===== config.mk =====
export PLATFORM = ihp-sg13g2
export DESIGN_NAME = prio_scan
export DESIGN_NICKNAME = d
export VERILOG_FILES = /design/src/rtl/prio_pkg.sv /design/src/rtl/prio_find.sv /design/src/rtl/prio_scan.sv
export SDC_FILE = /design/constraint.sdc
export NUM_CORES = 1
export LEC_CHECK = 0
export BUFFER_PORTS_ARGS = -buffer_cell sg13g2_buf_2
export CAP_MARGIN = 20
export CORE_MARGIN = 35
export CORE_UTILIZATION = 45
export DETAILED_ROUTE_END_ITERATION = 7
export HOLD_SLACK_MARGIN = 0.12
export PLACE_DENSITY = 0.77
export SYNTH_ARGS = -nofsm -noshare
export SYNTH_HDL_FRONTEND = slang
export SYNTH_SLANG_ARGS = --single-unit

===== constraint.sdc =====
create_clock -name clk -period 2.2 [get_ports clk]
set_clock_uncertainty 0.2 [all_clocks]
set_input_delay 0.55 -clock clk [delete_from_list [all_inputs] [get_ports clk]]
set_output_delay 0.55 -clock clk [all_outputs]
set_load 0.02 [all_outputs]

===== src/rtl/prio_pkg.sv =====
// prio_pkg: shared types and constants for the prio_scan block.
//   state_t : scanner FSM states (IDLE, SCAN)
//   IDX_W   : width of every bit-index port (8 bits covers WIDTH up to 256)
package prio_pkg;

    localparam int IDX_W = 8;

    typedef enum logic {
        IDLE = 1'b0,
        SCAN = 1'b1
    } state_t;

endpackage


===== src/rtl/prio_find.sv =====
// prio_find: combinational priority encoder using a log2(WIDTH)-step
// halving search. It returns the index of the highest set bit when
// LSB_FIRST=0, or of the lowest set bit when LSB_FIRST=1. An all-zero word
// gives index 0.
// Ports:
//   word : input word, WIDTH bits
//   idx  : selected bit index, IDX_W bits, zero-extended
module prio_find
    import prio_pkg::*;
#(
    parameter int WIDTH     = 16,
    parameter int LSB_FIRST = 0
) (
    input  logic [WIDTH-1:0] word,
    output logic [IDX_W-1:0] idx
);

    // The word is padded up to a power of two so that every halving step
    // splits its window into two equal halves.
    localparam int STEPS = $clog2(WIDTH);
    localparam int P     = 1 << STEPS;

    logic [P-1:0]     padded;
    logic [P-1:0]     mask;
    logic [IDX_W-1:0] base;

    always_comb begin
        padded = '0;
        padded[WIDTH-1:0] = word;
        base = '0;
        mask = '0;
        for (int s = STEPS - 1; s >= 0; s--) begin
            // mask covers the lower half of the current window: 2^s bits at base
            mask = ({P{1'b1}} >> (P - (1 << s))) << base;
            if (LSB_FIRST != 0) begin
                // Move to the upper half only when the lower half is empty.
                if (~|(padded & mask)) base = base + IDX_W'(1 << s);
            end else begin
                // Move to the upper half whenever it holds any set bit.
                mask = mask << (1 << s);
                if (|(padded & mask)) base = base + IDX_W'(1 << s);
            end
        end
        // In LSB mode an empty word would walk base to the top; force 0.
        idx = (|word) ? base : '0;
    end

endmodule


===== src/rtl/prio_scan.sv =====
// prio_scan: accepts a WIDTH-bit word and emits the index of each set bit,
// one beat per cycle, MSB-first (LSB_FIRST=0) or LSB-first (LSB_FIRST=1).
// An all-zero word produces one beat with out_zero=1, out_idx=0, out_last=1.
// Optional feature macro: PRIO_SCAN_CNT_EN adds the out_cnt beat ordinal.
// Ports:
//   clk, rst_n          : clock, synchronous active-low reset
//   in_valid/in_ready   : input word handshake, in_data is the word
//   out_valid/out_ready : output beat handshake
//   out_idx             : bit index of the current beat
//   out_last            : current beat is the last beat of the word
//   out_zero            : the word was all-zero
//   out_cnt             : beat ordinal within the word (PRIO_SCAN_CNT_EN)
//
// Handshake: a transfer happens on a rising edge where valid and ready are
// both high. The producer holds valid and its payload steady until that
// edge. out_valid and its payload come only from registers. in_ready is
// the only output that depends combinationally on an input, and that
// input is out_ready.
module prio_scan
    import prio_pkg::*;
#(
    parameter int WIDTH     = 16,
    parameter int LSB_FIRST = 0
) (
    input  logic             clk,
    input  logic             rst_n,
    input  logic             in_valid,
    output logic             in_ready,
    input  logic [WIDTH-1:0] in_data,
    output logic             out_valid,
    input  logic             out_ready,
    output logic [IDX_W-1:0] out_idx,
    output logic             out_last,
`ifdef PRIO_SCAN_CNT_EN
    output logic [IDX_W-1:0] out_cnt,
`endif
    output logic             out_zero
);

    state_t           state;
    state_t           state_nxt;
    logic [WIDTH-1:0] word_r;
    logic             zero_r;
    logic             fire;
    logic             accept;
    logic             one_left;

    prio_find #(
        .WIDTH     (WIDTH),
        .LSB_FIRST (LSB_FIRST)
    ) u_find (
        .word (word_r),
        .idx  (out_idx)
    );

    // x & (x-1) clears the lowest set bit; if nothing remains, at most one
    // bit was set.
    assign one_left  = ~|(word_r & (word_r - WIDTH'(1)));
    assign out_valid = (state == SCAN);
    assign out_last  = out_valid & (zero_r | one_left);
    assign out_zero  = out_valid & zero_r;
    assign fire      = out_valid & out_ready;
    // Taking a new word as the last beat fires leaves no idle cycle between words.
    assign in_ready  = (state == IDLE) | (fire & out_last);
    assign accept    = in_valid & in_ready;

    always_comb begin
        state_nxt = state;
        case (state)
            IDLE: if (accept) state_nxt = SCAN;
            SCAN: if (fire && out_last) state_nxt = accept ? SCAN : IDLE;
            default: state_nxt = IDLE;
        endcase
    end

    always_ff @(posedge clk) begin
        if (!rst_n) begin
            state  <= IDLE;
            word_r <= '0;
            zero_r <= 1'b0;
        end else begin
            state <= state_nxt;
            if (accept) begin
                word_r <= in_data;
                zero_r <= ~|in_data;
            end else if (fire) begin
                word_r <= word_r & ~(WIDTH'(1) << out_idx);
            end
        end
    end

`ifdef PRIO_SCAN_CNT_EN
    // Saturates at 255, which a 256-bit word with every bit set reaches on its last beat.
    always_ff @(posedge clk) begin
        if (!rst_n) begin
            out_cnt <= '0;
        end else if (accept) begin
            out_cnt <= '0;
        end else if (fire && out_cnt != {IDX_W{1'b1}}) begin
            out_cnt <= out_cnt + IDX_W'(1);
        end
    end
`endif

endmodule


Word level (Yosys, flattened, before mapping) --
Cells that the tools add are included.
Cells by class: add/subtract/negate cells 4, shift-type cells 4, mux-type cells 10, bitwise operators 14, reduce and logical (&&, ||, !) cells 11
Operator list (number):
- $reduce_or A16 Y1 | 6
- $and A16 B16 Y16 | 5
- $mux W16 | 2
- $mux W8 | 4
- $not A16 Y16 | 1
- $shl A1 B8 Y16 const A | 1
- $sub A16 B1 Y16 const B | 1
- $shl A1 B8 Y15 const A | 1
- $shl A2 B8 Y14 const A | 1
- $shl A4 B8 Y12 const A | 1
- $add A8 B1 Y8 const B | 1
- $add A8 B2 Y8 const B | 1
- $add A8 B3 Y8 const B | 1
- $reduce_or A8 Y1 | 1
- $and A1 B1 Y1 | 5
- $mux W4 | 1
- $logic_not A1 Y1 | 2
- $mux W1 | 2
- $or A1 B1 Y1 | 2
- $pmux W1 S2 | 1
- $reduce_bool A2 Y1 | 1
- $logic_and A1 B1 Y1 | 1
- $not A1 Y1 | 1
Word-level totals: register bits 18, bits of input ports 20, output and inout port bits 12, word-level logic and storage cells 46

Logic depth before layout (Yosys ltp) --
Gate-level depths: netlist of the first run.
depth in word-level cells 20, depth in mapped cells 9

Modules after synthesis --
A second synthesis of the first run with hierarchy kept.
Unflattened totals: cell total of the unflattened synthesis 188, area total of the unflattened synthesis 2750.6 um^2
By module, submodules not included:
- prio_scan | instances 1, cells each 155, area each 2424.0 um^2, seq. area each 881.8 um^2
- prio_find | instances 1, cells each 33, area each 326.6 um^2, seq. area each 0.0 um^2

Worst setup path before layout of the first run --
Ideal clock, no wire load.
kind reg2out, from register word_r[1], to output port in_ready, arrival 1.121 ns, required time 1.450 ns, path slack 0.329 ns, cell stages (with the launch flop) 7, buffers on the path 0, path through dfrbpq_1 or4_1 o21ai_1 nand4_1 nor4_2 o21ai_1 nand2_1
Between the ends: word-level cells in the longest chain between the ends 8
RTL lines:
- start: declaration | RTL line prio_scan.sv:42 | logic [WIDTH-1:0] word_r;
- start signal: assignment | RTL line prio_scan.sv:84 | word_r <= in_data;
- start signal: assignment | RTL line prio_scan.sv:87 | word_r <= word_r & ~(WIDTH'(1) << out_idx);
- $sub A16 B1 Y16 | RTL line prio_scan.sv:58 | assign one_left = ~|(word_r & (word_r - WIDTH'(1)));
- $and A16 B16 Y16 (*) | RTL line prio_scan.sv:58
- $reduce_or A16 Y1 (*) | RTL line prio_scan.sv:58
- $logic_not A1 Y1 (*) | RTL line prio_scan.sv:58
- $or A1 B1 Y1 (*) | RTL line prio_scan.sv:60 | assign out_last = out_valid & (zero_r | one_left);
- $and A1 B1 Y1 (*) | RTL line prio_scan.sv:60
- $and A1 B1 Y1 (*) | RTL line prio_scan.sv:64 | assign in_ready = (state == IDLE) | (fire & out_last);
- $or A1 B1 Y1 (*) | RTL line prio_scan.sv:64
- end: declaration | RTL line prio_scan.sv:28 | output logic in_ready,
Mark *: on every way between the ends. The rest lies on a longest branch, timed or not.

Worst setup path in the final report of the first run --
from register word_r[3], to output port in_ready
The elaborated chain is that of the path after synthesis.

==> impl_metrics.yaml, run 1 <==
route:
  route.metal3.wl_mm: 3.24
  wl_mm: 6.58
  top_layer_used: "Metal4"
  metal2_length_mm: 3.10
  dr_total_vias: 1667
  drt-initial-drc-count: 77
  drc: 0
  wire_per_inst_um: 24.8
  wl_metal4_um: 239
  viasPerCell: 6.29
  first_pass_iters: 4
  antenna_left: 0
setup_path:
  required_ns: 1.45
  cp-endpoint: "in_ready"
  path_max_fanout: 5
  crit_path_end_kind: "output port"
  worstSetupPathType: "reg -> out"
  reg2reg_to: "word_r[8]"
  critPathLaunchType: "flip-flop"
  arrival_ns: 1.45
  timing.reg2reg.setup_slack_ns: 0.16
  critPathLaunch: "word_r[3]"
  rr_worst_depth: 9
  r2r-start: "word_r[3]"
sta:
  slew_headroom_pct: 83.6
  finalCritPeriodShare_pct: 99.8
  fmax_mhz: 456
  slew_viol_final: 0
  period_needed_ns: 2.20
  worst_slew_pin_slew_ns: 0.412
  setup_violations: 0
  hold_viol_final: 0
  rsz0062_at_grt: "true"
  drv_fanout: 0
  fin_tns_setup_ns: 0
clock_network:
  cts_hold_buf: 0
  clock-root-buffer: "buf_4"
  cts_made_buffers: 5
  clock_latency_ns: 0.19
  cts_tree: "built"
  cts_buffer_depth: 2
  htreeDepth: 2
  clkTransAtPathRegs_ns: 0.04
  cts.sinks: 18
placement:
  dp_cells: 254
  dp_hpwl_mm: 5.41
  io_buffers: 27
  globalplace.congestion: 0.510
floorplanning:
  die_h_um: 147
  row_count: 19
  ios: 32
  die_area_mm2: 0.0216
  taps: 0
  core_area_mm2: 0.00548
  dieWidth_um: 147
  initial_utilization_pct: 48.4
run:
  drv_cap: 0
grt:
  grt_pass1_wl_mm: 9.85
  antenna_found_initial: 0
  grtUsageTotal_pct: 4.01
  grt_max_degree: 9
  grt_pass1_vias: 1618
  overflow: 0
synthesis:
  syn-cell-area_mm2: 0.00265
  syn_area_per_cell_um2: 12.8
  syn_inst: 208
  synthDistinctLibCells: 27
  yosysWarnings: 1
  synth_seq_cells: 18
  ys_seq_area_share_pct: 33.2
final_layout:
  area.growth.synth_to_final_pct: 18.5
  final_cells: 265
  multi_input_area_mm2: 0.00158
  seq_area_um2: 887
  fillers: 333
  finalNetCount: 285
  layout-drive-gt1-share_pct: 14.3
  postLayoutCoreUtil_pct: 57.4
  n_antenna_cell: 0
pwr:
  ir_worst_vdd_v: 0.00231
  report.power.total_mw: 0.937
  powerDensity_mw_per_mm2: 298
  leakagePower_nw: 155
hold_path:
  min_path_type: "reg -> reg"
run_status:
  outcome: "finished clean"
-- cell usage after synthesis --
master / number / area (µm²)
a21o_1: 8 / 102
a21oi_1: 9 / 81.6
a21oi_2: 1 / 14.5
a221oi_1: 4 / 58.1
a22oi_1: 5 / 54.2
and2_1: 6 / 54.4
buf_1: 11 / 79.8
buf_2: 1 / 9.07
buf_4: 3 / 43.5
dfrbpq_1: 18 / 882
inv_1: 8 / 43.5
mux2_1: 1 / 18.1
nand2_1: 19 / 138
nand3_1: 12 / 109
nand3b_1: 1 / 12.7
nand4_1: 8 / 87.1
nor2_1: 21 / 152
nor2b_1: 3 / 27.2
nor3_1: 4 / 36.3
nor4_1: 9 / 98.0
nor4_2: 2 / 43.5
o21ai_1: 40 / 363
or2_1: 7 / 63.5
or3_1: 2 / 25.4
or4_1: 3 / 43.5
tiehi: 1 / 7.26
tielo: 1 / 7.26
-- routing by layer --
metal   global-route usage (%)  vias to the layer above
Metal1                       -                      855
Metal2                    8.60                      778
Metal3                    7.53                       34
Metal4                       0                        0
Metal5                       0                        -
-- placed cells by master, fill, tap and decap left out, drive strengths merged, types with 5 or more instances in the layout --
cell type and n:
a21oi 10, buf 50, nand2 19, and2 6
a21o 8, tiehi 18, a22oi 5, nor2 21
nor4 11, nand4 8, inv 10, dfrbpq 18
or2 7, nand3 12, o21ai 40
-- worst min-delay path by stage --
| stage | start | end | slack, ns | cells past startpoint |
|---|---|---|---|---|
| floorplan | word_r[0] | word_r[0] | 0.09 | 2 |
| global placement | word_r[0] | word_r[0] | 0.11 | 2 |
| detailed placement | word_r[14] | word_r[14] | 0.13 | 2 |
| CTS | word_r[14] | word_r[14] | 0.15 | 2 |
| global route | word_r[0] | word_r[0] | 0.15 | 2 |
| finish | word_r[3] | word_r[3] | 0.13 | 2 |
-- what timing repair did --
action	CTS	global route
gates resized for setup	0	4
setup buffers	0	4
endpoints found under the setup margin	0	2
-- final cells by class --
class                      instances  area share [%]
multi-input combinational        165            50.3
sequential                        18            28.2
timing repair buffer              45            12.4
tie                               22            5.07
clock buffer                       5            2.31
inverter                           8            1.38
clock inverter                     2           0.346
-- state kept, by name, indices dropped and copies added (netlist names) --
register / cells
zero_r: 1
out_valid: 1
word_r: 16
-- where the power goes --
part | internal [mW] | switching [mW]
clock network | 0.0862 | 0.0792
logic | 0.103 | 0.168
registers | 0.475 | 0.0243
total | 0.665 | 0.272
-- metrics by stage --
step           cell area [µm²]  setup WS, ns  hold WS (ns)
2_1_floorplan             2800         0.329        0.0898
3_3_place_gp              3010         0.300         0.111
3_5_place_dp              3010         0.244         0.135
4_1_cts                   3100        0.0376         0.147
5_1_grt                   3150       -0.0713         0.150
6_report                  3150       0.00500         0.126
-- worst max-delay path, stage by stage, from the launching register on --
cell and delay, ns:
dfrbpq_2 0.20, or4_1 0.27, o21ai_1 0.15, nand4_1 0.20, nor4_2 0.19, o21ai_1 0.08
nand2_1 0.05, buf_2 0.11
-- logic make-up (layout without fill, tap and decap cells) --
family | count (synthesis) | after routing | share of synthesized area (%)
flops | 18 | 18 | 33.2
compound gates | 67 | 67 | 25.4
other cells | 2 | 22 | 0.547
simple gates | 97 | 97 | 33.6
mux | 1 | 1 | 0.684
buf+inv | 23 | 60 | 6.63
Power figures use the tool's default switching activity.
==> run 2: changes to the inputs <==
==> constraint.sdc (replaced) <==
create_clock -name clk -period 2.2 [get_ports clk]
set_clock_uncertainty 0.2 [all_clocks]
set_input_delay 0.44 -clock clk [delete_from_list [all_inputs] [get_ports clk]]
set_output_delay 0.44 -clock clk [all_outputs]
set_load 0.02 [all_outputs]
==> run 2 against run 1 <==
Net effect:
- power shrank 1.4%
- final cell count shrank 1.1%
- global-route usage grew 0.16 points
- worst setup slack gained 0.033 ns
- combinational power shrank 3%
- via count grew 1.4%
- die area is the same
- first-iteration DRC count grew 29%
- hold slack lost 0.0035 ns
- clock power is essentially flat
- final area shrank 1.3%
- clock-buffer cell count is the same
- highest routed layer is now Metal5
==> impl_metrics.yaml, run 2 (synthesis gave the netlist of run 1 again) <==
run_status:
  outcome: "finished clean"
sta:
  fin_tns_setup_ns: 0
  setup_violations: 0
  slew_viol_final: 0
  hold_viol_final: 0
  drv_fanout: 0
  worst_slew_pin_slew_ns: 0.406
  hold_slack_ns: 0.123
  period_needed_ns: 2.16
  finalCritPeriodShare_pct: 98.3
  fmax_mhz: 463
  slew_headroom_pct: 83.8
grt:
  overflow: 0
  grt_pass1_wl_mm: 10.4
  antenna_found_initial: 0
  grtUsageTotal_pct: 4.18
  grt_pass1_vias: 1654
  grt_max_degree: 9
floorplanning:
  taps: 0
  core_area_mm2: 0.00548
  die_h_um: 147
  row_count: 19
  dieWidth_um: 147
  die_area_mm2: 0.0216
  ios: 32
  initial_utilization_pct: 48.4
final_layout:
  seq_area_um2: 882
  area.growth.synth_to_final_pct: 17.0
  multi_input_area_mm2: 0.00158
  layout-drive-gt1-share_pct: 13.7
  fillers: 342
  largest_register_ff_count: 16
  postLayoutCoreUtil_pct: 56.7
  layout_common_cells: "o21ai_1, buf_2, nor2_1"
  final_area_mm2: 0.00311
  final_common_cell: "o21ai_1"
  top_register: "word_r"
  n_antenna_cell: 0
  finalNetCount: 282
route:
  drt-initial-drc-count: 99
  antenna_left: 0
  top_layer_used: "Metal5"
  viasPerCell: 6.45
  metal2_length_mm: 3.00
  wire_per_inst_um: 25.2
  route.metal3.wl_mm: 3.05
  wl_mm: 6.62
  dr_total_vias: 1690
  first_pass_iters: 4
  drc: 0
  wl_metal4_um: 536
hold_path:
  min_path_cells: 2
  min_path_type: "reg -> reg"
  hold_end: "word_r[13]"
  hp-start: "word_r[13]"
clock_network:
  cts_buffer_depth: 2
  cts_made_buffers: 5
  cts_hold_buf: 0
  htreeDepth: 2
  cts_tree: "built"
  clkTransAtPathRegs_ns: 0.04
  clock_latency_ns: 0.19
  clock-root-buffer: "buf_4"
  cts.sinks: 18
setup_path:
  path_max_fanout: 6
  critPathLaunchType: "flip-flop"
  r2r-start: "word_r[1]"
  required_ns: 1.56
  slowest_delay_ns: 0.27
  rr_worst_depth: 9
  critPathBufInv: 2
  reg2reg_to: "word_r[7]"
  timing.reg2reg.setup_slack_ns: 0.23
  crit_path_end_kind: "output port"
  worstSetupPathType: "reg -> out"
  crit_chain: "or4_1, o21ai_1, nand4_1, nor4_2, buf_2, o21ai_1, nand2_1, buf_2"
  crit_family: "simple AND/OR/NAND/NOR gates"
  cp_slowest_cell: "or4_1"
  arrival_ns: 1.52
placement:
  globalplace.congestion: 0.510
  dp_hpwl_mm: 5.53
  io_buffers: 27
  post_dp_cell_area_mm2: 0.00301
run:
  drv_cap: 0
pwr:
  ir_worst_vdd_v: 0.00214
  report.power.total_mw: 0.924
  powerDensity_mw_per_mm2: 297
  leakagePower_nw: 156
-- run 2: how the worst max path moves through the flow --
stage / start / to / slack [ns] / cells past startpoint
2_1_floorplan: word_r[1] / in_ready / 0.44 / 6
3_3_place_gp: word_r[4] / in_ready / 0.28 / 7
3_5_place_dp: word_r[1] / in_ready / 0.25 / 7
4_1_cts: word_r[1] / in_ready / 0.03 / 7
5_1_grt: word_r[1] / in_ready / -0.03 / 8
6_report: word_r[1] / in_ready / 0.04 / 8
-- run 2: cell type report --
cell class / instances / area share (%)
Clock inverter: 2 / 0.350
Clock buffer: 5 / 2.34
Inverter: 8 / 1.40
Multi-Input combinational cell: 165 / 50.9
Sequential cell: 18 / 28.4
Tie cell: 22 / 5.14
Timing Repair Buffer: 42 / 11.4
-- run 2: where the power goes --
group | switching, mW | internal, mW
Combinational | 0.165 | 0.0975
Sequential | 0.0238 | 0.474
Clock | 0.0771 | 0.0862
Total | 0.266 | 0.658
-- run 2: layer usage --
metal   vias to the layer above  track usage, %
Metal1                      852               -
Metal2                      761            9.80
Metal3                       75            7.10
Metal4                        2          0.0817
Metal5                        -               0
-- run 2: worst min-delay path, stage by stage (launching register included) --
cell and delay (ns):
dfrbpq_1 0.20, nand3_1 0.05, o21ai_1 0.04
-- run 2: stage by stage --
step                setup slack (ns)  instances
CTS                           0.0268        260
global placement               0.277        253
floorplan                      0.439        228
detailed placement             0.246        253
global route                 -0.0310        262
finish                        0.0381        262
-- run 2: repair_timing --
item | CTS | global route
setup buffers | 0 | 2
endpoints found under the setup margin | 0 | 2
gates resized for setup | 0 | 0
==> run 3: changes to the inputs <==
Settings changed: CORE_UTILIZATION 45 to 35, PLACE_DENSITY 0.77 to 0.64.
Clock period 2.2 ns to 2.1 ns, I/O delays scaled along.
==> run 3 against run 2 <==
Net effect:
- worst setup slack better by 0.055 ns
- routed wire length is 6.0% higher
- critical path depth is 1 lower
- combinational power is 9.5% higher
- utilization is 13 points lower
- hold slack better by 0.0035 ns
- final area is 1.3% higher
- clock-buffer cell count stayed put
- clock power is 9.8% higher
- largest power group unchanged
==> impl_metrics.yaml, run 3 (synthesis gave the netlist of run 1 again) <==
sta:
  fmax_mhz: 498
  hold_slack_ns: 0.126
  fin_ws_ns: 0.0930
  period_needed_ns: 2.01
  slew_headroom_pct: 83.9
  hold_viol_final: 0
  finalCritPeriodShare_pct: 95.6
  fin_tns_setup_ns: 0
  drv_fanout: 0
  worst_slew_pin_slew_ns: 0.403
  setup_violations: 0
  slew_viol_final: 0
grt:
  grt_max_degree: 9
  grt_pass1_vias: 1677
  antenna_found_initial: 0
  grt_pass1_wl_mm: 10.5
  grtUsageTotal_pct: 3.81
  overflow: 0
route:
  dr_total_vias: 1686
  wl_mm: 7.02
  drt-initial-drc-count: 110
  first_pass_iters: 4
  drc: 0
  antenna_left: 0
  viasPerCell: 6.34
  wire_per_inst_um: 26.4
placement:
  dp_cells: 253
  dp_hpwl_mm: 5.66
  globalplace.congestion: 0.510
  post_dp_cell_area_mm2: 0.00301
  pre_cts_slack_ns: 0.135
  io_buffers: 27
setup_path:
  path_max_fanout: 7
  crit_path_end_kind: "output port"
  worstSetupPathType: "reg -> out"
  critPathLaunchType: "flip-flop"
  arrival_ns: 1.39
  required_ns: 1.48
clock_network:
  cts.sinks: 18
  cts_buffer_depth: 2
  clock-root-buffer: "buf_4"
  htreeDepth: 2
  cts_made_buffers: 5
  clock_latency_ns: 0.19
  cts_tree: "built"
  clkTransAtPathRegs_ns: 0.04
final_layout:
  layout_common_cells: "o21ai_1, buf_2, nor2_1"
  finalNetCount: 286
  area.growth.synth_to_final_pct: 18.6
  n_antenna_cell: 0
  layout-drive-gt1-share_pct: 14.3
  final_common_cell: "o21ai_1"
  final_cells: 266
  largest_register_ff_count: 16
  top_register: "word_r"
  fillers: 486
  postLayoutCoreUtil_pct: 43.6
  final_area_mm2: 0.00315
run_status:
  outcome: "finished clean"
pwr:
  report.power.total_mw: 0.989
  leakagePower_nw: 260
  powerDensity_mw_per_mm2: 314
  ir_worst_vdd_v: 0.00287
hold_path:
  min_path_type: "reg -> reg"
run:
  drv_cap: 0
floorplanning:
  initial_utilization_pct: 36.7
  die_h_um: 157
  dieWidth_um: 157
  ios: 32
  die_area_mm2: 0.0247
  row_count: 22
  taps: 0
  core_area_mm2: 0.00722
run 3: cell count changes in the layout (fill, tap and decap cells not counted):
cell     change
buf_1        +3
a21oi_2      +1
a21oi_1      -1
buf_4        +1
run 3: layout make-up:
cell class                 instances  area [µm²]  share of cell area [%]
clock buffer                       5        72.6                    2.31
clock inverter                     2        10.9                   0.346
inverter                           8        43.5                    1.38
multi-input combinational        165        1590                    50.4
sequential                        18         882                    28.0
tie                               22         160                    5.07
timing repair buffer              46         392                    12.4
run 3: routing by layer:
metal   track usage [%]  vias up  routed length, µm
Metal5                0        -                  0
Metal4                0        0                319
Metal2             8.69      776               3330
Metal1                -      857                  -
Metal3             6.72       53               3370
run 3: path summary, 6_finish.rpt:
| path | from | to | slack (ns) | cells past startpoint |
|---|---|---|---|---|
| worst max register to register | word_r[7] | word_r[3] | 0.17 | 8 |
| worst min register to register | word_r[0] | word_r[0] | 0.13 | 2 |
| worst max-delay path | word_r[7] | in_ready | 0.09 | 7 |
| worst min-delay path | word_r[0] | word_r[0] | 0.13 | 2 |
run 3: critical path, stage by stage, from the launching register on:
cell      delay, ns
dfrbpq_1       0.24
or4_1          0.29
nor3_1         0.12
a221oi_1       0.09
nor4_2         0.22
o21ai_1        0.09
nand2_1        0.04
buf_2          0.10
run 3: report_power, final:
group / total (mW) / switching (mW) / internal [mW]
registers: 0.523 / 0.0261 / 0.496
clock network: 0.179 / 0.0879 / 0.0905
logic: 0.288 / 0.179 / 0.109
run 3: what timing repair did:
action	CTS	global route
pin swaps	1	5
setup buffers	1	5
endpoints found under the setup margin	2	11
resized for setup	0	1
hold buffers	0	0
